--- src/rtl/shift_add_mult_ctrl.sv ---
// Controller and accumulator for a sequential shift-add multiplier that drives an
// external M-bit PISO holding the multiplier and, at the end, the product low half.
//
// state  | meaning
// IDLE   | waiting for start, acc holds the last product high half
// LOAD   | PISO captures the multiplier on the closing edge
// RUN    | M add/shift iterations, one per cycle
// DONE   | one-cycle completion pulse
module shift_add_mult_ctrl #(
  parameter int M = 16
) (
  input  logic         clk,
  input  logic         rst,
  input  logic         start,
  input  logic [M-1:0] multiplicand,
  input  logic         q_lsb,
  output logic         piso_load,
  output logic         piso_shift,
  output logic         piso_shift_in,
  output logic [M-1:0] acc_out,
  output logic         busy,
  output logic         done
);

  localparam int CW = $clog2(M) + 1;
  localparam logic [CW-1:0] CNT_LAST = CW'(M - 1);

  typedef enum logic [1:0] {
    S_IDLE,
    S_LOAD,
    S_RUN,
    S_DONE
  } state_t;

  state_t         state;
  logic [M-1:0]   acc;
  logic [M-1:0]   mcand_reg;
  logic [CW-1:0]  cnt;
  logic [M:0]     sum;

  // Kept one bit wider than acc so the carry survives into the shifted acc.
  assign sum           = {1'b0, acc} + {1'b0, (q_lsb ? mcand_reg : {M{1'b0}})};
  assign piso_shift_in = (state == S_RUN) & sum[0];
  assign acc_out       = acc;

  // Strobes are registered from the next state so they stay pure Moore outputs.
  always_ff @(posedge clk) begin
    if (rst) begin
      state      <= S_IDLE;
      acc        <= '0;
      mcand_reg  <= '0;
      cnt        <= '0;
      piso_load  <= 1'b0;
      piso_shift <= 1'b0;
      busy       <= 1'b0;
      done       <= 1'b0;
    end else begin
      case (state)
        S_IDLE: begin
          if (start) begin
            mcand_reg <= multiplicand;
            acc       <= '0;
            cnt       <= '0;
            state     <= S_LOAD;
            piso_load <= 1'b1;
            busy      <= 1'b1;
          end
        end
        S_LOAD: begin
          state      <= S_RUN;
          piso_load  <= 1'b0;
          piso_shift <= 1'b1;
        end
        S_RUN: begin
          acc <= sum[M:1];
          cnt <= cnt + CW'(1);
          if (cnt == CNT_LAST) begin
            state      <= S_DONE;
            piso_shift <= 1'b0;
            busy       <= 1'b0;
            done       <= 1'b1;
          end
        end
        S_DONE: begin
          state <= S_IDLE;
          done  <= 1'b0;
        end
        default: begin
          state      <= S_IDLE;
          piso_load  <= 1'b0;
          piso_shift <= 1'b0;
          busy       <= 1'b0;
          done       <= 1'b0;
        end
      endcase
    end
  end

endmodule

--- config.mk ---
export PLATFORM = asap7
export DESIGN_NAME = shift_add_mult_ctrl
export DESIGN_NICKNAME = d
export VERILOG_FILES = /design/src/rtl/shift_add_mult_ctrl.sv
export SDC_FILE = /design/constraint.sdc
export NUM_CORES = 1
export LEC_CHECK = 0
export BUFFER_PORTS_ARGS = -buffer_cell BUFx4_ASAP7_75t_R
export CORE_UTILIZATION = 55
export CORNER = BC
export CTS_CLUSTER_DIAMETER = 8
export CTS_CLUSTER_SIZE = 8
export DETAILED_ROUTE_END_ITERATION = 8
export GPL_TIMING_DRIVEN = 0
export PLACE_DENSITY = 0.77
export SLEW_MARGIN = 10
export SYNTH_ARGS = -nofsm -noshare
export SYNTH_HDL_FRONTEND = slang
export SYNTH_SLANG_ARGS = --single-unit
--- constraint.sdc ---
# times in ps, capacitances in fF
create_clock -name clk -period 580 [get_ports clk]
set_input_delay 87 -clock clk [delete_from_list [all_inputs] [get_ports clk]]
set_output_delay 87 -clock clk [all_outputs]
set_load 1 [all_outputs]
==> summary.md, run 1 <==
| Metric | Value |
|---|---|
| CTS Buf Count | 5 |
| Clk pwr share | 0.295 |
| Seq pwr share | 0.475 |
| Critical path arrival | 420 ps |
| Leading area contributor after synthesis | DFFHQNx1 |
| Largest net degree at the start of global routing | 15 |
| P_int | 0.1866 mW |
| RePlAce Congestion | 0.5662 |
| Ys async rst share | 0 |
| Ports | 41 |
| Clock Skews | 4.776 ps |
| Final hold viol count | 0 |
| Post-route ant nets | 0 |
| Peak supply drop | 2.369 mV |
| Final instance area | 51.64 sq um |
| Post-DP Area | 50.69 sq um |
| Htree depth | 2 |
| Pwr Total | 0.2647 mW |
| Post-CTS setup buffer count | 0 |
| Post-synth top flop | DFFHQNx1 |
| Later-pin clock latency in the skew report | 42 ps |
| Nets | 437 |
| WL per Instance | 1.934 um |
| Cts hold-fix bufs | 0 |
| Cells after Synth | 369 |
| Synth area leaders | DFFHQNx1, OA211x2, XNOR2x2, OA21x2, AO32x1 |
| Drc violations | 0 |
| Startpoint Class | input pin |
| Clk buf depth | 2 |
| # rows | 33 |
| N_diodes | 0 |
| Share of layout cells above drive strength 1 | 0.4820 |
| Setup_tns | 0 ps |
| First-pass GRT wire length | 1.484 mm |
| Cell variety after synth | 38 |
| Die X | 11.01 um |
| Unrepaired setup endpoints after global routing | no |
| Area delta synth->final | 15.56% |
| Measured slew at the worst slew-check pin | 71.66 ps |
| Reg2reg path depth | 11 |
| Hold Crit Depth | 1 |
| Status | finished clean |
| Power per cell area | 5126 nW/um^2 |
| Post-Syn Area per Cell | 0.1211 sq um |
| Post-Syn Area | 44.69 sq um |
| Worst-path fanout max | 10 |
| Final Cycle Share | 0.6733 |
| Hold/Removal Path Class | flip-flop to flip-flop |
| FF+latch count, synth | 43 |
| HPWL after DPL | 703.1 um |
| MaxCap Viol Count | 0 |
| Max Slew Vio Count | 0 |
| Slowest stage cell, crit path | OR5x1 |
| Seq/Total Area, Yosys | 0.2806 |
| DR vias | 3547 |
| First-pass DRT Iterations | 4 |
| Clock Sink Count | 43 |
| Filler cells | 442 |
| CP peak stage delay | 37 ps |
| Initial drt markers | 112 |
| Drt via density | 7.344 |
| PostCTS Resize Cnt | 0 |
| Crit-path most repeated cell | BUFx2 |
| Sw power | 0.07805 mW |
| Port bufs | 40 |
| Setup-failing EPs final | 0 |
| Total gr overflow | 0 |
| Critical-path cell list | BUFx4 -> BUFx3 -> BUFx2 -> BUFx2 -> AND3x1 -> FAx1 -> OA21x2 -> OA33x2 -> OAI21x1 -> AO32x1 -> AO22x2 -> AOI21x1 -> OR5x1 -> AOI221x1 |
| Area share of the largest cell type after synthesis | 0.2806 |
| Switching part of the total power | 0.2948 |
| Initial Util | 0.5595 |
| Die area | 121.3 sq um |
| Tmin final | 390.5 ps |
| Synth warn | 1 |
| Clock slew at reported path FFs | 33 ps |
| TritonCTS clock tree | built |
| Logic gate share of total power | 0.230 |
| Fmax | 2561 MHz |
| Routed WL | 934 um |
| Setup CP Type | input pin to flip-flop |
| Core area | 79.87 sq um |
| Worst Path Required | 609 ps |
| Vias in the first global route | 3233 |
| Commonest cells in the netlist | DFFHQNx1, INVx1, OA21x2 |
| Die height | 11.01 um |
| Most numerous cell in the Yosys netlist | DFFHQNx1 |
| Global Route Usage Sum | 0.09447 |
| CP endpoint kind | flip-flop |
| Max transition margin | 0.7761 |
| Clk root buf | BUFx2 |
| LEAKAGE | 35.62 nW |
| Syn Nets | 390 |
logic make-up (layout without fill, tap and decap cells):
kind of cell / Yosys count / in the layout / share of synthesized area
AO/OA/AOI/OAI: 114 / 114 / 0.2940
AND/OR/NAND/NOR: 106 / 106 / 0.2131
buffers and inverters: 69 / 117 / 0.08711
flip-flops: 43 / 43 / 0.2806
XOR/XNOR: 23 / 23 / 0.08254
adder cells (fa/ha/maj): 14 / 14 / 0.04274
critical path, delay by kind of cell:
family / cells / cell delay (ps)
AOI/OAI and AO/OA: 7 / 135
adders and majority gates: 1 / 30
and+or+nand+nor: 2 / 67
buffers and inverters: 4 / 97
placed cells by master, fill, tap and decap left out, types with 10 or more instances in the layout:
master and n:
MAJx2 13, AND2x2 23, OA21x2 24, NOR2x1 16
OA211x2 22, AND3x1 14, DFFHQNx1 43, BUFx2 24
OR3x1 10, AO21x1 19, INVx1 40, OR2x2 14
XNOR2x2 16, AO32x1 18, BUFx4 40, NAND2x1 21
final timing paths:
check / slack (ps) / startpoint / end
setup / recovery: 189 / q_lsb / acc_out[15]
hold / removal: 43 / piso_shift / piso_shift
setup reg to reg: 276 / acc_out[0] / acc_out[15]
hold reg to reg: 43 / piso_shift / piso_shift
metal layers:
metal / global-route usage / wire length (um)
M3: 0.1877 / 451
M6: 0 / 0
M5: 0.02026 / 23
M2: 0.2276 / 359
M7: 0 / 0
M4: 0.02148 / 99
final cells by class:
class	count	area, sq um	share of cell area
buffer	22	1.706	0.03303
clock buffer	6	0.8019	0.01553
clock inverter	2	0.1458	0.002823
inverter	47	2.187	0.04235
multi-input combinational	257	28.26	0.5471
sequential	43	12.54	0.2428
tap	66	1.925	0.03727
timing repair buffer	40	4.082	0.07905
metrics by stage:
stage | hold WS [ps] | util | instances | setup slack [ps]
6_report | 43.42 | 0.6466 | 483 | 189.5
5_1_grt | 44.99 | 0.6466 | 483 | 180.7
4_1_cts | 43.30 | 0.6466 | 483 | 191.1
3_5_place_dp | 40.61 | 0.6347 | 475 | 148.8
3_3_place_gp | 40.67 | 0.6347 | 475 | 150.6
2_1_floorplan | 39.21 | - | 369 | 201.0
power groups by stage:
stage	Sequential, mW	Combinational, mW	Clock, mW
floorplan	0.129	0.0480	0
global placement	0.130	0.0601	0
detailed placement	0.130	0.0605	0
CTS	0.126	0.0607	0.0777
global route	0.126	0.0633	0.0805
finish	0.126	0.0608	0.0781
(Power assumes the default switching activity.)
==> inputs of run 2 (changes only) <==
--- a/config.mk
+++ b/config.mk
@@ -6,13 +6,13 @@
 export NUM_CORES = 1
 export LEC_CHECK = 0
 export BUFFER_PORTS_ARGS = -buffer_cell BUFx4_ASAP7_75t_R
-export CORE_UTILIZATION = 55
+export CORE_UTILIZATION = 53
 export CORNER = BC
 export CTS_CLUSTER_DIAMETER = 8
 export CTS_CLUSTER_SIZE = 8
 export DETAILED_ROUTE_END_ITERATION = 8
 export GPL_TIMING_DRIVEN = 0
-export PLACE_DENSITY = 0.77
+export PLACE_DENSITY = 0.78
 export SLEW_MARGIN = 10
 export SYNTH_ARGS = -nofsm -noshare
 export SYNTH_HDL_FRONTEND = slang
==> constraint.sdc (replaced) <==
# times in ps, capacitances in fF
create_clock -name clk -period 350 [get_ports clk]
set_input_delay 52.5 -clock clk [delete_from_list [all_inputs] [get_ports clk]]
set_output_delay 52.5 -clock clk [all_outputs]
set_load 1 [all_outputs]
==> run 2 against run 1 <==
  * Final cell count is 0.21% lower
  * Setup slack worse by 170 ps
  * Sequential share of layout area hardly changed
  * Sequential power is 66% higher
  * Register-to-register slack worse by 230 ps
  * Highest routed layer unchanged
==> summary.md, run 2 (synthesis results as in run 1) <==
| Metric | Value |
|---|---|
| Peak supply drop | 2.689 mV (was 2.369 mV) |
| Setup CP Type | input pin to flip-flop (unchanged) |
| Crit path max-delay family | compound AO/OA/AOI/OAI gates (unchanged) |
| Measured slew at the worst slew-check pin | 70.74 ps (was 71.66 ps) |
| Clk buf depth | 2 (unchanged) |
| CP endpoint kind | flip-flop (unchanged) |
| Reg2Reg Setup Slack | 49 ps (was 276 ps) |
| Core area | 81.31 sq um (was 79.87 sq um) |
| Cell Count, Final, Fillers Out | 482 (was 483) |
| Wl on M2 | 359 um (unchanged) |
| TritonCTS clock tree | built (unchanged) |
| Most common cell after layout, fill and taps aside | DFFHQNx1 (unchanged) |
| Post-route ant nets | 0 (unchanged) |
| Worst Path Required | 378 ps (was 609 ps) |
| First-pass DRT Iterations | 2 (was 4) |
| Power per cell area | 8614 nW/um^2 (was 5126 nW/um^2) |
| Drc violations | 0 (unchanged) |
| N_diodes | 0 (unchanged) |
| Nets | 436 (was 437) |
| Unrepaired setup endpoints after global routing | no (unchanged) |
| Fmax | 3017 MHz |
| Status | finished clean (unchanged) |
| P_int | 0.3193 mW (was 0.1866 mW) |
| WL M3 | 444 um (was 451 um) |
| GR Layer Usage M3 | 0.1830 (was 0.1877) |
| MaxCap Viol Count | 0 (unchanged) |
| Die X | 11.18 um (was 11.01 um) |
| Drt via density | 7.253 (was 7.344) |
| Tmin final | 331.5 ps |
| Setup-failing EPs final | 0 (unchanged) |
| Max Slew Vio Count | 0 (unchanged) |
| Startpoint Class | input pin (unchanged) |
| Final hold slack | 33.84 ps (was 43.42 ps) |
| Clock slew at reported path FFs | 31 ps (was 33 ps) |
| Post-DP Area | 50.69 sq um (unchanged) |
| Area delta synth->final | 15.63% (was 15.56%) |
| DR vias | 3496 (was 3547) |
| Clk root buf | BUFx2 (unchanged) |
| HPWL after DPL | 710.9 um (was 703.1 um) |
| First-pass GRT wire length | 1.488 mm (was 1.484 mm) |
| CTS Buf Count | 5 (unchanged) |
| Port bufs | 40 (unchanged) |
| Clock Sink Count | 43 (unchanged) |
| # rows | 33 (unchanged) |
| Logic gate share of total power | 0.226 (was 0.230) |
| RePlAce Congestion | 0.5881 (was 0.5662) |
| Worst path bufs/invs | 3 (was 4) |
| Clk pwr share | 0.306 (was 0.295) |
| Share of layout cells above drive strength 1 | 0.4808 (was 0.4820) |
| Htree depth | 2 (unchanged) |
| Slowest stage cell, crit path | OR5x1 (unchanged) |
| WL per Instance | 1.923 um (was 1.934 um) |
| Post-CTS setup buffer count | 0 (unchanged) |
| Worst-path fanout max | 19 (was 10) |
| Vias in the first global route | 3261 (was 3233) |
| Sw power | 0.1257 mW (was 0.07805 mW) |
| Initial Util | 0.5496 (was 0.5595) |
| Routed WL | 927 um (was 934 um) |
| Final hold viol count | 0 (unchanged) |
| Final instance area | 51.67 sq um (was 51.64 sq um) |
| Clock Skews | 3.347 ps (was 4.776 ps) |
| Placed Cells | 475 (unchanged) |
| Critical path arrival | 360 ps (was 420 ps) |
| Final Cycle Share | 0.9472 |
| Hold/Removal Path Class | input pin to flip-flop (was flip-flop to flip-flop) |
| Setup_tns | 0 ps (unchanged) |
| Switching part of the total power | 0.2825 (was 0.2948) |
| Ports | 41 (unchanged) |
| Max transition margin | 0.7789 (was 0.7761) |
| Critical-path cell list | BUFx4 -> BUFx3 -> BUFx3 -> AND3x1 -> FAx1 -> OA21x2 -> OA33x2 -> OAI21x1 -> AO32x1 -> AO22x2 -> AOI21x1 -> OR5x1 -> AOI221x1 (was BUFx4 -> BUFx3 -> BUFx2 -> BUFx2 -> AND3x1 -> FAx1 -> OA21x2 -> OA33x2 -> OAI21x1 -> AO32x1 -> AO22x2 -> AOI21x1 -> OR5x1 -> AOI221x1) |
| LEAKAGE | 35.68 nW (was 35.62 nW) |
| M4 Routed Length | 99 um (unchanged) |
| Commonest cells after routing, fill and taps aside | DFFHQNx1, INVx1, BUFx4, OA21x2, AND2x2 (was DFFHQNx1, INVx1, BUFx4, BUFx2, OA21x2) |
| Crit-path most repeated cell | BUFx3 (was BUFx2) |
| Grt M4 use | 0.02273 (was 0.02148) |
| CP peak stage delay | 36 ps (was 37 ps) |
| Top Usage Layer GRT | M2 (unchanged) |
| M2 GRT Util | 0.2222 (was 0.2276) |
| Largest net degree at the start of global routing | 14 (was 15) |
| Die height | 11.18 um (was 11.01 um) |
| Initial drt markers | 61 (was 112) |
| Total gr overflow | 0 (unchanged) |
| Seq pwr share | 0.469 (was 0.475) |
| Die area | 125.0 sq um (was 121.3 sq um) |
| Cts hold-fix bufs | 0 (unchanged) |
| Later-pin clock latency in the skew report | 41 ps (was 42 ps) |
| Global Route Usage Sum | 0.09258 (was 0.09447) |
## run 2: cell count changes in the layout (fill, tap and decap cells not counted), sizes merged
cell  delta
INV      -2
BUF      +1
## run 2: final cells by class
cell class	instances	area, sq um
inverter	47	2.187
clock buffer	8	1.035
timing repair buffer	40	4.082
fill	439	29.64
tap	66	1.925
multi-input combinational	257	28.26
buffer	21	1.648
sequential	43	12.54
## run 2: worst reg2reg max path, stage delays in order, from the launching register on
cell and delay, ps:
DFFHQNx1 50, INVx2 12, AND3x1 28, FAx1 27
OA21x2 26, OA33x2 26, OAI21x1 9, AO32x1 24
AO22x2 23, AOI21x1 17, OR5x1 37, AOI221x1 13
## run 2: what timing repair did
action / CTS / global route
setup endpoints to repair: 1 / 2
endpoints found under the hold margin: 0 / 0
gates cloned: 0 / 0
resized for setup: 0 / 1
pin swaps: 1 / 1
## run 2: final timing paths
| kind | from | endpoint | depth (start not counted) |
|---|---|---|---|
| hold reg to reg | piso_shift | piso_shift | 1 |
| setup reg to reg | acc_out[0] | acc_out[15] | 11 |
| hold / removal | multiplicand[14] | mcand_reg[14] | 2 |
| setup / recovery | q_lsb | acc_out[15] | 13 |
## run 2: metrics by stage
stage	power (mW)	util	setup slack (ps)
2_1_floorplan	0.2937	-	5.529
3_3_place_gp	0.3148	0.6235	-45.70
3_5_place_dp	0.3157	0.6235	-47.23
4_1_cts	0.4453	0.6362	0.4769
5_1_grt	0.4555	0.6355	16.42
6_report	0.4451	0.6355	18.49
## run 2: metal layers
| metal | vias to the layer above | part of all wire |
|---|---|---|
| M7 | - | 0 |
| M1 | 1376 | - |
| M3 | 222 | 0.48 |
| M6 | 0 | 0 |
| M2 | 1868 | 0.39 |
| M4 | 30 | 0.11 |
| M5 | 0 | 0.025 |
## run 2: power groups by stage
stage / logic [mW] / clock network (mW) / registers [mW]
5_1_grt: 0.105 / 0.141 / 0.209
3_3_place_gp: 0.0994 / 0 / 0.215
4_1_cts: 0.101 / 0.136 / 0.208
3_5_place_dp: 0.100 / 0 / 0.215
6_report: 0.100 / 0.136 / 0.209
2_1_floorplan: 0.0796 / 0 / 0.214
==> inputs of run 3 (changes only) <==
--- a/config.mk
+++ b/config.mk
@@ -17,3 +17,4 @@
 export SYNTH_ARGS = -nofsm -noshare
 export SYNTH_HDL_FRONTEND = slang
 export SYNTH_SLANG_ARGS = --single-unit
+export TNS_END_PERCENT = 100
==> constraint.sdc (replaced) <==
# times in ps, capacitances in fF
create_clock -name clk -period 295 [get_ports clk]
set_input_delay 44.25 -clock clk [delete_from_list [all_inputs] [get_ports clk]]
set_output_delay 44.25 -clock clk [all_outputs]
set_load 1 [all_outputs]
==> run 3 against run 2 <==
  * Global-route usage increased by 0.084 points
  * Clock power increased by 11%
  * Worst hold slack got worse by 8.6 ps
  * Die area unchanged
  * Utilization increased by 1.0 points
  * Count of clock-buffer cells in the layout decreased by 2
  * Clock skew increased by 0.64 ps
==> summary.md, run 3 (synthesis results as in run 1) <==
| Metric | Value |
|---|---|
| Cell Count, Final, Fillers Out | 486 (was 482) |
| Clock Skews | 3.991 ps (was 3.347 ps) |
| Setup CP Type | input pin to flip-flop (unchanged) |
| Startpoint Class | input pin (unchanged) |
| Cts hold-fix bufs | 0 (unchanged) |
| Wl on M2 | 385 um (was 359 um) |
| Final hold viol count | 0 (unchanged) |
| Htree depth | 2 (unchanged) |
| Max transition margin | 0.7853 (was 0.7789) |
| Die X | 11.18 um (unchanged) |
| Area delta synth->final | 17.52% (was 15.63%) |
| First-pass DRT Iterations | 3 (was 2) |
| Later-pin clock latency in the skew report | 41 ps (about the same) |
| Sequential cell area | 12.54 sq um (unchanged) |
| CTS Buf Count | 5 (unchanged) |
| DR vias | 3507 (was 3496) |
| Fmax | 3430 MHz |
| Power per cell area | 9919 nW/um^2 (was 8614 nW/um^2) |
| Share of layout cells above drive strength 1 | 0.4881 (was 0.4808) |
| Peak supply drop | 3.937 mV (was 2.689 mV) |
| N_diodes | 0 (unchanged) |
| Initial drt markers | 100 (was 61) |
| Commonest cells after routing, fill and taps aside | DFFHQNx1, INVx1, BUFx4, OA21x2 (was DFFHQNx1, INVx1, BUFx4, OA21x2, AND2x2) |
| Dpl ws | -52.13 ps (was -47.23 ps) |
| Initial Util | 0.5496 (unchanged) |
| # rows | 33 (unchanged) |
| Area of the multi-input gates | 28.43 sq um (was 28.26 sq um) |
| Worst Path Required | 335 ps (was 378 ps) |
| Nets | 440 (was 436) |
| Setup-failing EPs final | 0 (unchanged) |
| Placed Cells | 475 (unchanged) |
| Die height | 11.18 um (unchanged) |
| First-pass GRT wire length | 1.506 mm (was 1.488 mm) |
| CP endpoint kind | flip-flop (unchanged) |
| Tmin final | 291.5 ps |
| TritonCTS clock tree | built (unchanged) |
| Hold/Removal Path Class | input pin to flip-flop (unchanged) |
| Post-route ant nets | 0 (unchanged) |
| Clk root buf | BUFx2 (unchanged) |
| Core area | 81.31 sq um (unchanged) |
| Status | finished clean (unchanged) |
| M4 Routed Length | 92 um (was 99 um) |
| Critical path arrival | 331 ps (was 360 ps) |
| Port bufs | 40 (unchanged) |
| RePlAce Congestion | 0.5929 (was 0.5881) |
| Vias in the first global route | 3253 (was 3261) |
| Max Slew Vio Count | 0 (unchanged) |
| Global Route Usage Sum | 0.09341 (was 0.09258) |
| HPWL after DPL | 708.8 um (was 710.9 um) |
| Most common cell after layout, fill and taps aside | DFFHQNx1 (unchanged) |
| MaxCap Viol Count | 0 (unchanged) |
| WL M3 | 431 um (was 444 um) |
| WL per Instance | 1.918 um (was 1.923 um) |
| Setup_tns | 0 ps (unchanged) |
| Drc violations | 0 (unchanged) |
| Worst-path fanout max | 13 (was 19) |
| Pwr Total | 0.5209 mW (was 0.4451 mW) |
| Ports | 41 (unchanged) |
| Measured slew at the worst slew-check pin | 68.70 ps (was 70.74 ps) |
| Clock Sink Count | 43 (unchanged) |
| Total gr overflow | 0 (unchanged) |
| Final hold slack | 25.22 ps (was 33.84 ps) |
| Final core occ | 0.6459 (was 0.6355) |
| Clock slew at reported path FFs | 32 ps (was 31 ps) |
| LEAKAGE | 36.89 nW (was 35.68 nW) |
| Largest net degree at the start of global routing | 15 (was 14) |
| Drt via density | 7.216 (was 7.253) |
| Final instance area | 52.52 sq um (was 51.67 sq um) |
| Final worst slack | 3.477 ps (was 18.49 ps) |
| Die area | 125.0 sq um (unchanged) |
| Post-DP Area | 51.42 sq um (was 50.69 sq um) |
| Clk buf depth | 2 (unchanged) |
| Routed WL | 932 um (was 927 um) |
| Filler cells | 471 (was 439) |
| Final Cycle Share | 0.9882 |
run 3: critical path, cell delays in order:
cell and delay, ps:
BUFx4 25, BUFx12f 20, BUFx12f 15, AND3x4 20
FAx1 25, OA21x2 24, OA33x2 19, OAI21x1 11
AO32x1 28, AO22x2 25, AOI21x1 17, BUFx6f 16
OA222x2 26, AOI21x1 7
run 3: path summary, 6_finish.rpt:
| kind | start | endpoint | slack, ps | cells after the start |
|---|---|---|---|---|
| setup reg to reg | mcand_reg[0] | acc_out[13] | 11 | 12 |
| hold / removal | multiplicand[14] | mcand_reg[14] | 25 | 2 |
| hold reg to reg | piso_shift | piso_shift | 43 | 1 |
| setup / recovery | q_lsb | acc_out[13] | 3 | 14 |
run 3: final cells by class:
| type | instances | area share |
|---|---|---|
| flip-flops and latches | 43 | 0.2388 |
| clock inverters | 2 | 0.002776 |
| well taps | 66 | 0.03665 |
| clock buffers | 6 | 0.01527 |
| plain buffers | 21 | 0.03803 |
| multi-input cells | 257 | 0.5414 |
| repair buffers | 44 | 0.08551 |
| inverters | 47 | 0.04164 |
run 3: where the power goes:
group	internal [mW]	switching [mW]	total (mW)
clock network	0.0723	0.0790	0.151
logic	0.0627	0.0595	0.122
registers	0.234	0.0137	0.247
total	0.369	0.152	0.521
run 3: layer usage:
metal / part of all wire / vias to the layer above / track usage
M7: 0 / - / 0
M6: 0 / 0 / 0
M5: 0.025 / 0 / 0.02023
M4: 0.099 / 26 / 0.02695
M3: 0.46 / 191 / 0.1823
M2: 0.41 / 1906 / 0.2240
M1: - / 1384 / -
run 3: what timing repair did:
action / 4_1_cts / 5_1_grt
endpoints found under the setup margin: 2 / 4
setup buffers: 2 / 2
gates resized for setup: 0 / 0
pin swaps: 5 / 3
endpoints found under the hold margin: 0 / 0
